## src/rtl/pipe_pkg.sv

```systemverilog
// Shared pipeline-stage types and defaults.
// Latency: n/a (types only).
// Backpressure: n/a (types only).
package pipe_pkg;

  // Occupancy of an inter-stage register: nothing, main only, main + skid.
  typedef enum logic [1:0] {
    ST_EMPTY = 2'd0,
    ST_BUSY  = 2'd1,
    ST_FULL  = 2'd2
  } stage_state_t;

  // Natural payload width: {IR, PC}.
  localparam int PIPE_DATA_W_DEFAULT = 64;

endpackage

```

## src/rtl/sat_counter.sv

```systemverilog
// Saturating up-counter for performance debug.
// Latency: value updates one cycle after inc is sampled.
// Backpressure: none; sticks at all-ones until reset.
// Ports: clk, rst_n (async active-low), inc (count this cycle), value (current count).
module sat_counter #(
  parameter int CNT_W = 16
) (
  input  logic             clk,
  input  logic             rst_n,
  input  logic             inc,
  output logic [CNT_W-1:0] value
);

  always_ff @(posedge clk or negedge rst_n) begin
    if (!rst_n) begin
      value <= '0;
    end else if (inc && (value != {CNT_W{1'b1}})) begin
      value <= value + 1'b1;
    end
  end

endmodule

```

## src/rtl/pipe_stage_reg.sv

```systemverilog
// Inter-stage pipeline register with valid/ready handshake and optional 2-entry skid buffer.
// Latency: 1 cycle in_data -> out_data; full throughput with no bubbles in either mode.
// Backpressure: SKID=1 absorbs one extra beat and drops in_ready from state; SKID=0 in_ready = !out_valid | out_ready.
// Ports: clk, rst_n (async active-low), flush (sync squash), in_valid/in_ready/in_data (upstream),
//        out_valid/out_ready/out_data (downstream, data zero when invalid), stall_cnt (saturating stall cycles).
module pipe_stage_reg
  import pipe_pkg::*;
#(
  parameter int DATA_W = PIPE_DATA_W_DEFAULT,
  parameter bit SKID   = 1'b1,
  parameter int CNT_W  = 16
) (
  input  logic              clk,
  input  logic              rst_n,
  input  logic              flush,
  input  logic              in_valid,
  output logic              in_ready,
  input  logic [DATA_W-1:0] in_data,
  output logic              out_valid,
  input  logic              out_ready,
  output logic [DATA_W-1:0] out_data,
  output logic [CNT_W-1:0]  stall_cnt
);

  stage_state_t      state;
  logic [DATA_W-1:0] main_q;
  logic [DATA_W-1:0] skid_q;
  logic              accept;
  logic              consume;

  assign out_valid = (state != ST_EMPTY);
  // main_q is cleared whenever the stage empties, so a bubble never carries stale data.
  assign out_data  = main_q;

  // With the skid entry the ready only depends on occupancy, breaking the
  // combinational ready path back up the pipeline.
  assign in_ready = SKID ? (state != ST_FULL) : (!out_valid || out_ready);

  assign accept  = in_valid && in_ready;
  assign consume = out_valid && out_ready;

  always_ff @(posedge clk or negedge rst_n) begin
    if (!rst_n) begin
      state  <= ST_EMPTY;
      main_q <= '0;
      skid_q <= '0;
    end else if (flush) begin
      // Any same-cycle input is squashed along with the upstream stage.
      state  <= ST_EMPTY;
      main_q <= '0;
      skid_q <= '0;
    end else begin
      case (state)
        ST_EMPTY: begin
          if (accept) begin
            main_q <= in_data;
            state  <= ST_BUSY;
          end
        end
        ST_BUSY: begin
          if (accept && consume) begin
            main_q <= in_data;
          end else if (accept && SKID) begin
            // Downstream stalled while a new beat arrived: park it behind main.
            skid_q <= in_data;
            state  <= ST_FULL;
          end else if (consume) begin
            main_q <= '0;
            state  <= ST_EMPTY;
          end
        end
        ST_FULL: begin
          if (consume) begin
            // Older skid entry moves up before anything newer is taken.
            main_q <= skid_q;
            skid_q <= '0;
            state  <= ST_BUSY;
          end
        end
        default: begin
          state  <= ST_EMPTY;
          main_q <= '0;
          skid_q <= '0;
        end
      endcase
    end
  end

  sat_counter #(.CNT_W(CNT_W)) u_stall_cnt (
    .clk   (clk),
    .rst_n (rst_n),
    .inc   (out_valid && !out_ready),
    .value (stall_cnt)
  );

endmodule

```

## config.mk

```make
export PLATFORM = ihp-sg13g2
export DESIGN_NAME = pipe_stage_reg
export DESIGN_NICKNAME = d
export VERILOG_FILES = /design/src/rtl/pipe_pkg.sv /design/src/rtl/sat_counter.sv /design/src/rtl/pipe_stage_reg.sv
export SDC_FILE = /design/constraint.sdc
export NUM_CORES = 1
export LEC_CHECK = 0
export ABC_CLOCK_PERIOD_IN_PS = 3000
export BUFFER_PORTS_ARGS = -buffer_cell sg13g2_buf_2
export CELL_PAD_IN_SITES_DETAIL_PLACEMENT = 0
export CELL_PAD_IN_SITES_GLOBAL_PLACEMENT = 2
export CORE_ASPECT_RATIO = 1.75
export CORE_MARGIN = 17
export CORE_UTILIZATION = 42
export DETAILED_ROUTE_END_ITERATION = 8
export PLACE_DENSITY_LB_ADDON = 0.12
export SLEW_MARGIN = 15
export SYNTH_ARGS = -nofsm -noshare
export SYNTH_HDL_FRONTEND = slang
export SYNTH_SLANG_ARGS = --single-unit
```

## constraint.sdc

```tcl
create_clock -name clk -period 3 [get_ports clk]
set_input_delay 0.3 -clock clk [delete_from_list [all_inputs] [get_ports clk]]
set_output_delay 0.3 -clock clk [all_outputs]
set_load 0.01 [all_outputs]
```

==> run_results.csv, run 1 <==
group,metric,value,unit
cts,clk_pin_slew,30,ps
cts,cts_buffer_depth,3,
cells_and_area,n_antenna_cell,0,
yosys,yosysUniqueCellTypes,29,
sta,relSlewSlack,81.9,%
route,wl_metal2,14.2,mm
floorplanning,die_h,271,um
grt,antenna_found_initial,0,
floorplanning,die-area,45800,um^2
power_and_ir_drop,ir_drop,3.41,mV
run,max_cap_viol_count,0,
cts,numCtsBuffers,49,
route,dr_wl_metal4,255,um
yosys,yosys.area.top_type_share,53.2,%
cts,htreeDepth,5,
setup_path,critPathRequiredTime,3250,ps
sta,worstMarginPinSlew,454,ps
sta,min_period,1650,ps
cells_and_area,seq_area,7150,um^2
yosys,synth_area_leader_cell,"dfrbpq_1",
cells_and_area,nets,987,
floorplanning,start_util,42.5,%
power_and_ir_drop,powerDensity,351,nW/um^2
setup_path,setup.worst_path.start_class,"register",
cts,postCtsSetupBuffers,0,
route,drtIter0Drc,197,
floorplanning,coreArea,31600,um^2
cts,clock_sinks,146,
setup_path,critPathCaptureType,"register",
sta,fmax,605,MHz
route,antenna_left,0,
cts,ctsResizeCount,0,
route,wl_metal3,12.5,mm
sta,final-hold-violation-count,0,
outcome,failed_checks,"fanout limit",
yosys,synth_flop_cell,"dfrbpq_1",
sta,fin_crit_sh,55.1,%
setup_path,worstSetupPathType,"reg -> reg",
yosys,syn_inst,672,
floorplanning,num_rows,62,
power_and_ir_drop,p_total,5760,uW
setup_path,arrival,1900,ps
outcome,outcome,"finished with violations",
cts,cts_tree,"built",
placed_design,dp_hpwl,21.0,mm
sta,setup_tns,0,ps
route,via_per_inst,5.98,
yosys,seq_area_frac_synth,53.2,%
yosys,synth.area.top_cells,"dfrbpq_1, mux2_1, nand3b_1",
grt,track_usage,8.00,%
cells_and_area,drive_above_1_share,21.8,%
cts,cts_root_buffer,"buf_8",
cts,clock_latency,370,ps
yosys,syn_nets,741,
sta,drv_fanout,1,
cells_and_area,fillers,1791,
cells_and_area,multi_input_area,5560,um^2
sta,setup_viol,0,
route,drt-pass1-iter-count,4,
hold_path,min_path_type,"in -> reg",
route,wl_per_cell,29.0,um
sta,rsz0062_at_grt,"false",
placed_design,io_buffers,150,
grt,grt_pass1_vias,6242,
cts,cts_hold_buf,0,
setup_path,regToRegSetupSlack,1350,ps
sta,finalMaxSlewViolations,0,
yosys,synth_seq_cells,146,
setup_path,crit_fanout,8,
route,finalWirelength,27.0,mm
route,via_count,5566,
floorplanning,die_w,169,um
yosys,syn-cell-area,13400,um^2
grt,overflow,0,
floorplanning,n_tap_cell,0,
sta,whs,159,ps
grt,grt_first_pass_wirelength,42.2,mm
sta,skew,7.58,ps
yosys,ys_warn_count,1,
grt,grt_max_degree,17,
yosys,postSynthAreaPerCell,20.0,um^2
route,drc_errors,0,
power_and_ir_drop,leakage,1.05,uW
cells_and_area,area_delta_synth_final,22.2,%
placed_design,gp_congestion,0.553,
floorplanning,io_pins,151,
area by class of cell:
class / count / share of cell area [%]
flip-flops and latches: 146 / 43.5
multi-input cells: 462 / 33.8
repair buffers: 251 / 12.7
clock buffers: 49 / 9.16
clock inverters: 14 / 0.464
inverters: 8 / 0.265
worst max-delay path: stages (launching register included):
cell      delay (ps)
dfrbpq_1         240
mux2_1           200
nand2b_1          90
a21oi_1          230
buf_1            300
buf_1            270
mux2_1           210
layout by cell type (no fill, tap or decap), types with 4 or more instances in the layout:
cell	instances
buf_2	150
buf_1	101
mux2_1	131
nand2b_1	68
nand3b_1	64
a21oi_1	11
buf_8	33
nor4_1	6
buf_16	16
inv_1	22
nor2_1	75
xor2_1	4
dfrbpq_1	146
nor3_1	7
nand2_1	7
o21ai_1	66
Yosys cell counts (2+ instances only):
cell / instances
xnor2_1: 2
nand4_1: 3
nand3_1: 3
buf_1: 22
xor2_1: 4
nand3b_1: 64
nand2b_1: 68
and2_1: 2
inv_1: 8
a21oi_1: 11
nor2b_1: 3
nor3_1: 7
buf_8: 13
nand2_1: 7
buf_2: 15
mux2_1: 131
buf_4: 6
nor2_1: 75
a21o_1: 3
nor4_1: 6
dfrbpq_1: 146
o21ai_1: 66
flip-flops by register name (all words and copies together) (netlist names):
name,cells
out_data,64
skid_q,64
u_stall_cnt.value,16
state,2
path summary, 6_finish.rpt:
kind | start | to | depth (start not counted)
worst max-delay path | state[1] | out_data[26] | 6
worst min-delay path | in_valid | state[1] | 3
worst max register to register | state[1] | out_data[26] | 6
worst min register to register | u_stall_cnt.value[12] | u_stall_cnt.value[12] | 1
max in group asynchronous | rst_n | out_data[57] | 4
min in group asynchronous | rst_n | skid_q[60] | 1
per-stage QoR:
stage	setup slack [ps]	std cells	utilization, %	area (um^2)
after global placement	1150	867	47.0	14800
after global routing	1200	930	52.0	16400
after CTS	1310	930	52.0	16400
after floorplan	1840	672	-	13400
final	1350	930	52.0	16400
after detailed placement	1060	867	47.0	14800
power by group:
group          switching (uW)  internal [uW]  total, uW
sequential               77.2           2850       2930
clock                     696           1590       2290
combinational             264            275        539
metal layers:
layer   part of all wire (%)  vias up  track usage, %
Metal2                    53     2573            19.6
Metal4                  0.94        0               0
Metal3                    46       54            13.1
Metal1                     -     2939               -
Metal5                     0        -               0
logic make-up (layout without fill, tap and decap cells):
kind of cell	count (synthesis)	in the layout	synth area share (%)
multiplexers	131	131	17.7
AO/OA/AOI/OAI	81	81	5.56
XOR/XNOR	6	6	0.648
buffers and inverters	64	322	5.45
flip-flops	146	146	53.2
AND/OR/NAND/NOR	244	244	17.4
Note: power is estimated with default switching activity, not from simulation.
==> run 2: changes to the inputs <==
ABC_CLOCK_PERIOD_IN_PS = 1600   (was 3000)
CORE_UTILIZATION = 39   (was 42)
clock period = 1.6 ns   (was 3 ns; I/O delays follow)
==> run 2 against run 1 <==
  * The run still ends with fanout limit unresolved
  * Sequential cell count unchanged
  * First-iteration DRC count up 11%
  * Critical path depth up 1
  * Wire length up 3.4%
  * Final cell count up 2.0%
  * Die area up 6.4%
  * Largest power group unchanged
  * Highest routed layer unchanged
  * Largest cell class unchanged
  * Via count down 0.13%
  * Critical endpoint is now u_stall_cnt.value[10]
  * Clock skew down 0.77 ps
  * Power up 89%
  * Worst setup slack worse by 1100 ps
  * Sequential share of layout area down 0.89 points
==> run_results.csv, run 2 (same netlist as run 1, synthesis figures left out) <==
group,metric,value,unit
outcome,outcome,"finished with violations",
outcome,failed_checks,"fanout limit",
route,finalWirelength,27.9,mm
sta,finalMaxSlewViolations,0,
placed_design,io_buffers,150,
setup_path,arrival,1630,ps
sta,drv_fanout,1,
route,drtIter0Drc,218,
route,wl_per_cell,29.4,um
floorplanning,num_rows,64,
floorplanning,io_pins,151,
grt,grt_first_pass_wirelength,43.5,mm
cts,cts_tree,"built",
cts,clock_sinks,146,
route,via_per_inst,5.86,
cells_and_area,area_delta_synth_final,24.8,%
setup_path,critPathCaptureType,"register",
cells_and_area,n_antenna_cell,0,
placed_design,dp_hpwl,21.8,mm
route,drt-pass1-iter-count,4,
cts,numCtsBuffers,49,
setup_path,critPathRequiredTime,1840,ps
floorplanning,die_h,280,um
sta,skew,6.81,ps
grt,track_usage,7.87,%
power_and_ir_drop,p_total,10900,uW
cells_and_area,layout_common_cells,"buf_2, dfrbpq_1, mux2_1",
power_and_ir_drop,pwr-share-comb,9.8,%
cts,cts_hold_buf,3,
route,antenna_left,0,
setup_path,worstSetupPathType,"in -> reg",
cts,clock_latency,370,ps
cells_and_area,nets,1006,
cells_and_area,drive_above_1_share,24.0,%
cts,cts_buffer_depth,3,
floorplanning,coreArea,33800,um^2
grt,overflow,0,
power_and_ir_drop,powerDensity,648,nW/um^2
floorplanning,start_util,39.8,%
sta,worst_slack,209,ps
sta,rsz0062_at_grt,"false",
power_and_ir_drop,ir_drop,9.96,mV
route,drc_errors,0,
power_and_ir_drop,p_sw_share,18.1,%
power_and_ir_drop,clockPowerShare,39.7,%
cts,cts_root_buffer,"buf_8",
cells_and_area,fillers,1959,
power_and_ir_drop,leakage,1.17,uW
cells_and_area,finalInstanceArea,16800,um^2
sta,fmax,719,MHz
grt,grt_max_degree,17,
floorplanning,n_tap_cell,0,
placed_design,dpl_worst_slack,209,ps
power_and_ir_drop,power.internal,8900,uW
hold_path,min_path_type,"in -> async",
cts,postCtsSetupBuffers,0,
cts,clk_pin_slew,30,ps
placed_design,gp_congestion,0.519,
sta,setup_tns,0,ps
grt,grt_pass1_vias,6250,
floorplanning,die-area,48700,um^2
sta,min_period,1390,ps
cells_and_area,final_common_cell,"buf_2",
run,max_cap_viol_count,0,
sta,final-hold-violation-count,0,
floorplanning,die_w,174,um
sta,fin_crit_sh,87.0,%
setup_path,crit_fanout,8,
cts,ctsResizeCount,0,
setup_path,setup.worst_path.start_class,"input pin",
placed_design,post_dp_cell_area,15100,um^2
sta,relSlewSlack,83.1,%
sta,worstMarginPinSlew,425,ps
grt,antenna_found_initial,0,
power_and_ir_drop,p_switching,1970,uW
route,via_count,5559,
sta,setup_viol,0,
cts,htreeDepth,5,
power_and_ir_drop,p_seq_share,50.6,%
## run 2: cell count changes in the layout (fill, tap and decap cells not counted)
cell           previous run  this run
buf_2                   150       164
buf_1                   101        92
buf_8                    33        41
buf_4                     0         3
dlygate4sd3_1             0         3
## run 2: final timing paths
kind | start | cells past startpoint | slack [ps] | endpoint
setup / recovery | out_ready | 7 | 210 | u_stall_cnt.value[10]
hold / removal | rst_n | 1 | 60 | skid_q[49]
setup reg to reg | state[0] | 6 | 220 | out_data[28]
hold reg to reg | u_stall_cnt.value[12] | 1 | 300 | u_stall_cnt.value[12]
max in group asynchronous | rst_n | 3 | 980 | u_stall_cnt.value[1]
min in group clk | in_data[13] | 4 | 70 | skid_q[13]
## run 2: area by class of cell
cell class / instances / area (um^2) / area share, %
clock inverter: 14 / 76.2 / 0.454
clock buffer: 49 / 1500 / 8.97
inverter: 8 / 43.5 / 0.260
timing repair buffer: 270 / 2440 / 14.5
multi-input combinational: 462 / 5560 / 33.1
sequential: 146 / 7150 / 42.7
## run 2: stage by stage
stage	cells	utilization (%)	hold WS, ps
3_5_place_dp	883	44.8	295
6_report	949	49.6	61.2
2_1_floorplan	672	-	257
5_1_grt	949	49.6	41.5
4_1_cts	949	49.6	39.3
3_3_place_gp	883	44.8	279
## run 2: metal layers
layer	track usage, %	vias up	routed length [um]
Metal3	12.3	40	12300
Metal1	-	2994	-
Metal2	20.2	2525	15500
Metal5	0	-	0
Metal4	0	0	150
## run 2: critical path: stages
cell           delay (ps)
dlygate4sd3_1         360
buf_2                 120
buf_1                 130
or4_1                 320
buf_1                 130
nor4_1                230
xor2_1                170
## run 2: power groups by stage
stage / registers, uW / clock network (uW) / logic (uW)
after detailed placement: 5530 / 0 / 1080
after floorplan: 5540 / 0 / 602
after global placement: 5530 / 0 / 1070
after global routing: 5520 / 4570 / 1170
final: 5490 / 4310 / 1060
after CTS: 5500 / 4370 / 1080
==> run 3: changes to the inputs <==
ABC_CLOCK_PERIOD_IN_PS = 1200   (was 1600)
CORE_UTILIZATION = 35   (was 39)
SKIP_CTS_REPAIR_TIMING = 1   (was not set)
clock period = 1.2 ns   (was 1.6 ns; I/O delays follow)
==> run 3 against run 2 <==
  * The flow still finishes with violations (fanout limit)
  * Core utilization shrank 2.9 points
  * Worst setup slack lost 180 ps
  * Combinational power grew 52%
  * Power grew 35%
  * Sequential share of layout area shrank 2.3 points
  * Final area grew 5.8%
  * Final cell count grew 4.6%
  * Critical path type is now reg -> out
  * Critical endpoint is now in_ready
==> run_results.csv, run 3 (same netlist as run 1, synthesis figures left out) <==
group,metric,value,unit
outcome,outcome,"finished with violations",
outcome,failed_checks,"fanout limit",
route,antenna_left,0,
power_and_ir_drop,leakage,1.39,uW
route,drc_errors,0,
cts,htreeDepth,5,
floorplanning,die-area,53400,um^2
setup_path,endpoint,"in_ready",
sta,rsz0062_at_grt,"true",
cts,clk_pin_slew,30,ps
floorplanning,start_util,35.4,%
sta,finalMaxSlewViolations,0,
cells_and_area,fillers,2247,
power_and_ir_drop,p_sw_share,18.3,%
power_and_ir_drop,powerDensity,828,nW/um^2
setup_path,arrival,1050,ps
run,max_cap_viol_count,0,
sta,setup_viol,0,
route,via_per_inst,5.81,
power_and_ir_drop,p_switching,2680,uW
sta,relSlewSlack,87.2,%
setup_path,reg2reg_from,"state[1]",
power_and_ir_drop,ir_drop,13.0,mV
cts,clock_latency,380,ps
setup_path,critPathCaptureType,"primary output",
cts,numCtsBuffers,49,
sta,final-hold-violation-count,0,
hold_path,min_from,"flush",
power_and_ir_drop,pwr-share-comb,10.9,%
power_and_ir_drop,clockPowerShare,39.2,%
setup_path,r2r-end,"out_data[26]",
cells_and_area,area_delta_synth_final,32.0,%
route,drt-pass1-iter-count,5,
sta,min_period,1170,ps
floorplanning,coreArea,38000,um^2
route,drtIter0Drc,244,
sta,worstMarginPinSlew,322,ps
cells_and_area,nets,1050,
route,finalWirelength,29.9,mm
sta,fmax,856,MHz
cts,cts_buffer_depth,3,
grt,grt_pass1_vias,6317,
setup_path,setup.worst_path.start_class,"register",
sta,drv_fanout,1,
route,wl_per_cell,30.1,um
power_and_ir_drop,p_seq_share,49.9,%
placed_design,dp_hpwl,22.8,mm
cells_and_area,fin_cells,993,
setup_path,worstSetupPathType,"reg -> out",
grt,track_usage,7.61,%
cts,cts_tree,"built",
grt,overflow,0,
cells_and_area,multi_input_area,5600,um^2
setup_path,crit_start,"state[1]",
cts,clock_sinks,146,
setup_path,crit_fanout,4,
hold_path,hold_depth,2,
floorplanning,die_w,182,um
power_and_ir_drop,power.internal,12000,uW
grt,grt_max_degree,17,
placed_design,dpl_worst_slack,-70.8,ps
floorplanning,num_rows,68,
cells_and_area,drive_above_1_share,28.6,%
placed_design,gp_congestion,0.540,
sta,worst_slack,31.8,ps
setup_path,rr_worst_depth,7,
sta,skew,8.05,ps
setup_path,regToRegSetupSlack,40,ps
placed_design,io_buffers,150,
sta,fin_crit_sh,97.4,%
floorplanning,n_tap_cell,0,
setup_path,critPathRequiredTime,1080,ps
grt,grt_first_pass_wirelength,45.5,mm
route,via_count,5766,
hold_path,min_path_type,"in -> reg",
floorplanning,die_h,293,um
cells_and_area,final_common_cell,"buf_2",
cells_and_area,seq_area,7160,um^2
cts,cts_root_buffer,"buf_8",
cells_and_area,n_antenna_cell,0,
cells_and_area,layout_common_cells,"buf_2, dfrbpq_1, mux2_1",
placed_design,place_inst,897,
floorplanning,io_pins,151,
grt,antenna_found_initial,0,
-- run 3: cell types whose count changed in the layout (fill, tap and decap cells not counted), moves of 5 or more --
cell,change
buf_1,-14
buf_16,+5
buf_2,+17
dlygate4sd3_1,+12
buf_4,+12
buf_8,+12
-- run 3: power by group through the flow --
stage               Clock, uW  Combinational (uW)  Sequential [uW]
floorplan                   0                 803             7390
global placement            0                1490             7370
detailed placement          0                1510             7370
CTS                      5840                1520             7320
global route             6120                1760             7370
finish                   5760                1610             7330
-- run 3: final cells by class --
cell class	instances	share of cell area, %
Sequential cell	146	40.3
Clock buffer	49	8.47
Clock inverter	14	0.429
Inverter	8	0.256
Multi-Input combinational cell	462	31.5
Timing Repair Buffer	314	19.0
-- run 3: per-stage QoR --
step	total power, uW	hold slack (ps)	area, um^2	setup TNS, ps	utilization [%]
2_1_floorplan	8200	217	13400	0	-
3_3_place_gp	8850	286	15400	-245	40.6
3_5_place_dp	8880	285	15500	-1060	40.7
4_1_cts	14700	-90.2	17000	-1960	44.8
5_1_grt	15300	-13.2	17700	-1610	46.7
6_report	14700	11.0	17700	0	46.7
-- run 3: critical path, stage by stage (launching register included) --
cell and delay (ps):
dfrbpq_2 200, buf_8 80, nor2b_2 130, buf_8 100
buf_8 70, inv_2 20, buf_2 70
-- run 3: worst min path at each step --
stage	slack [ps]	to
after floorplan	220	out_data[0]
after global placement	290	u_stall_cnt.value[12]
after detailed placement	290	u_stall_cnt.value[12]
after CTS	-90	state[1]
after global routing	-10	skid_q[1]
final	10	state[0]
-- run 3: routing by layer --
layer | vias to the layer above | global-route usage, % | wire [um]
Metal2 | 2637 | 19.5 | 16500
Metal4 | 0 | 0 | 359
Metal1 | 3062 | - | -
Metal3 | 67 | 11.8 | 13000
Metal5 | - | 0 | 0
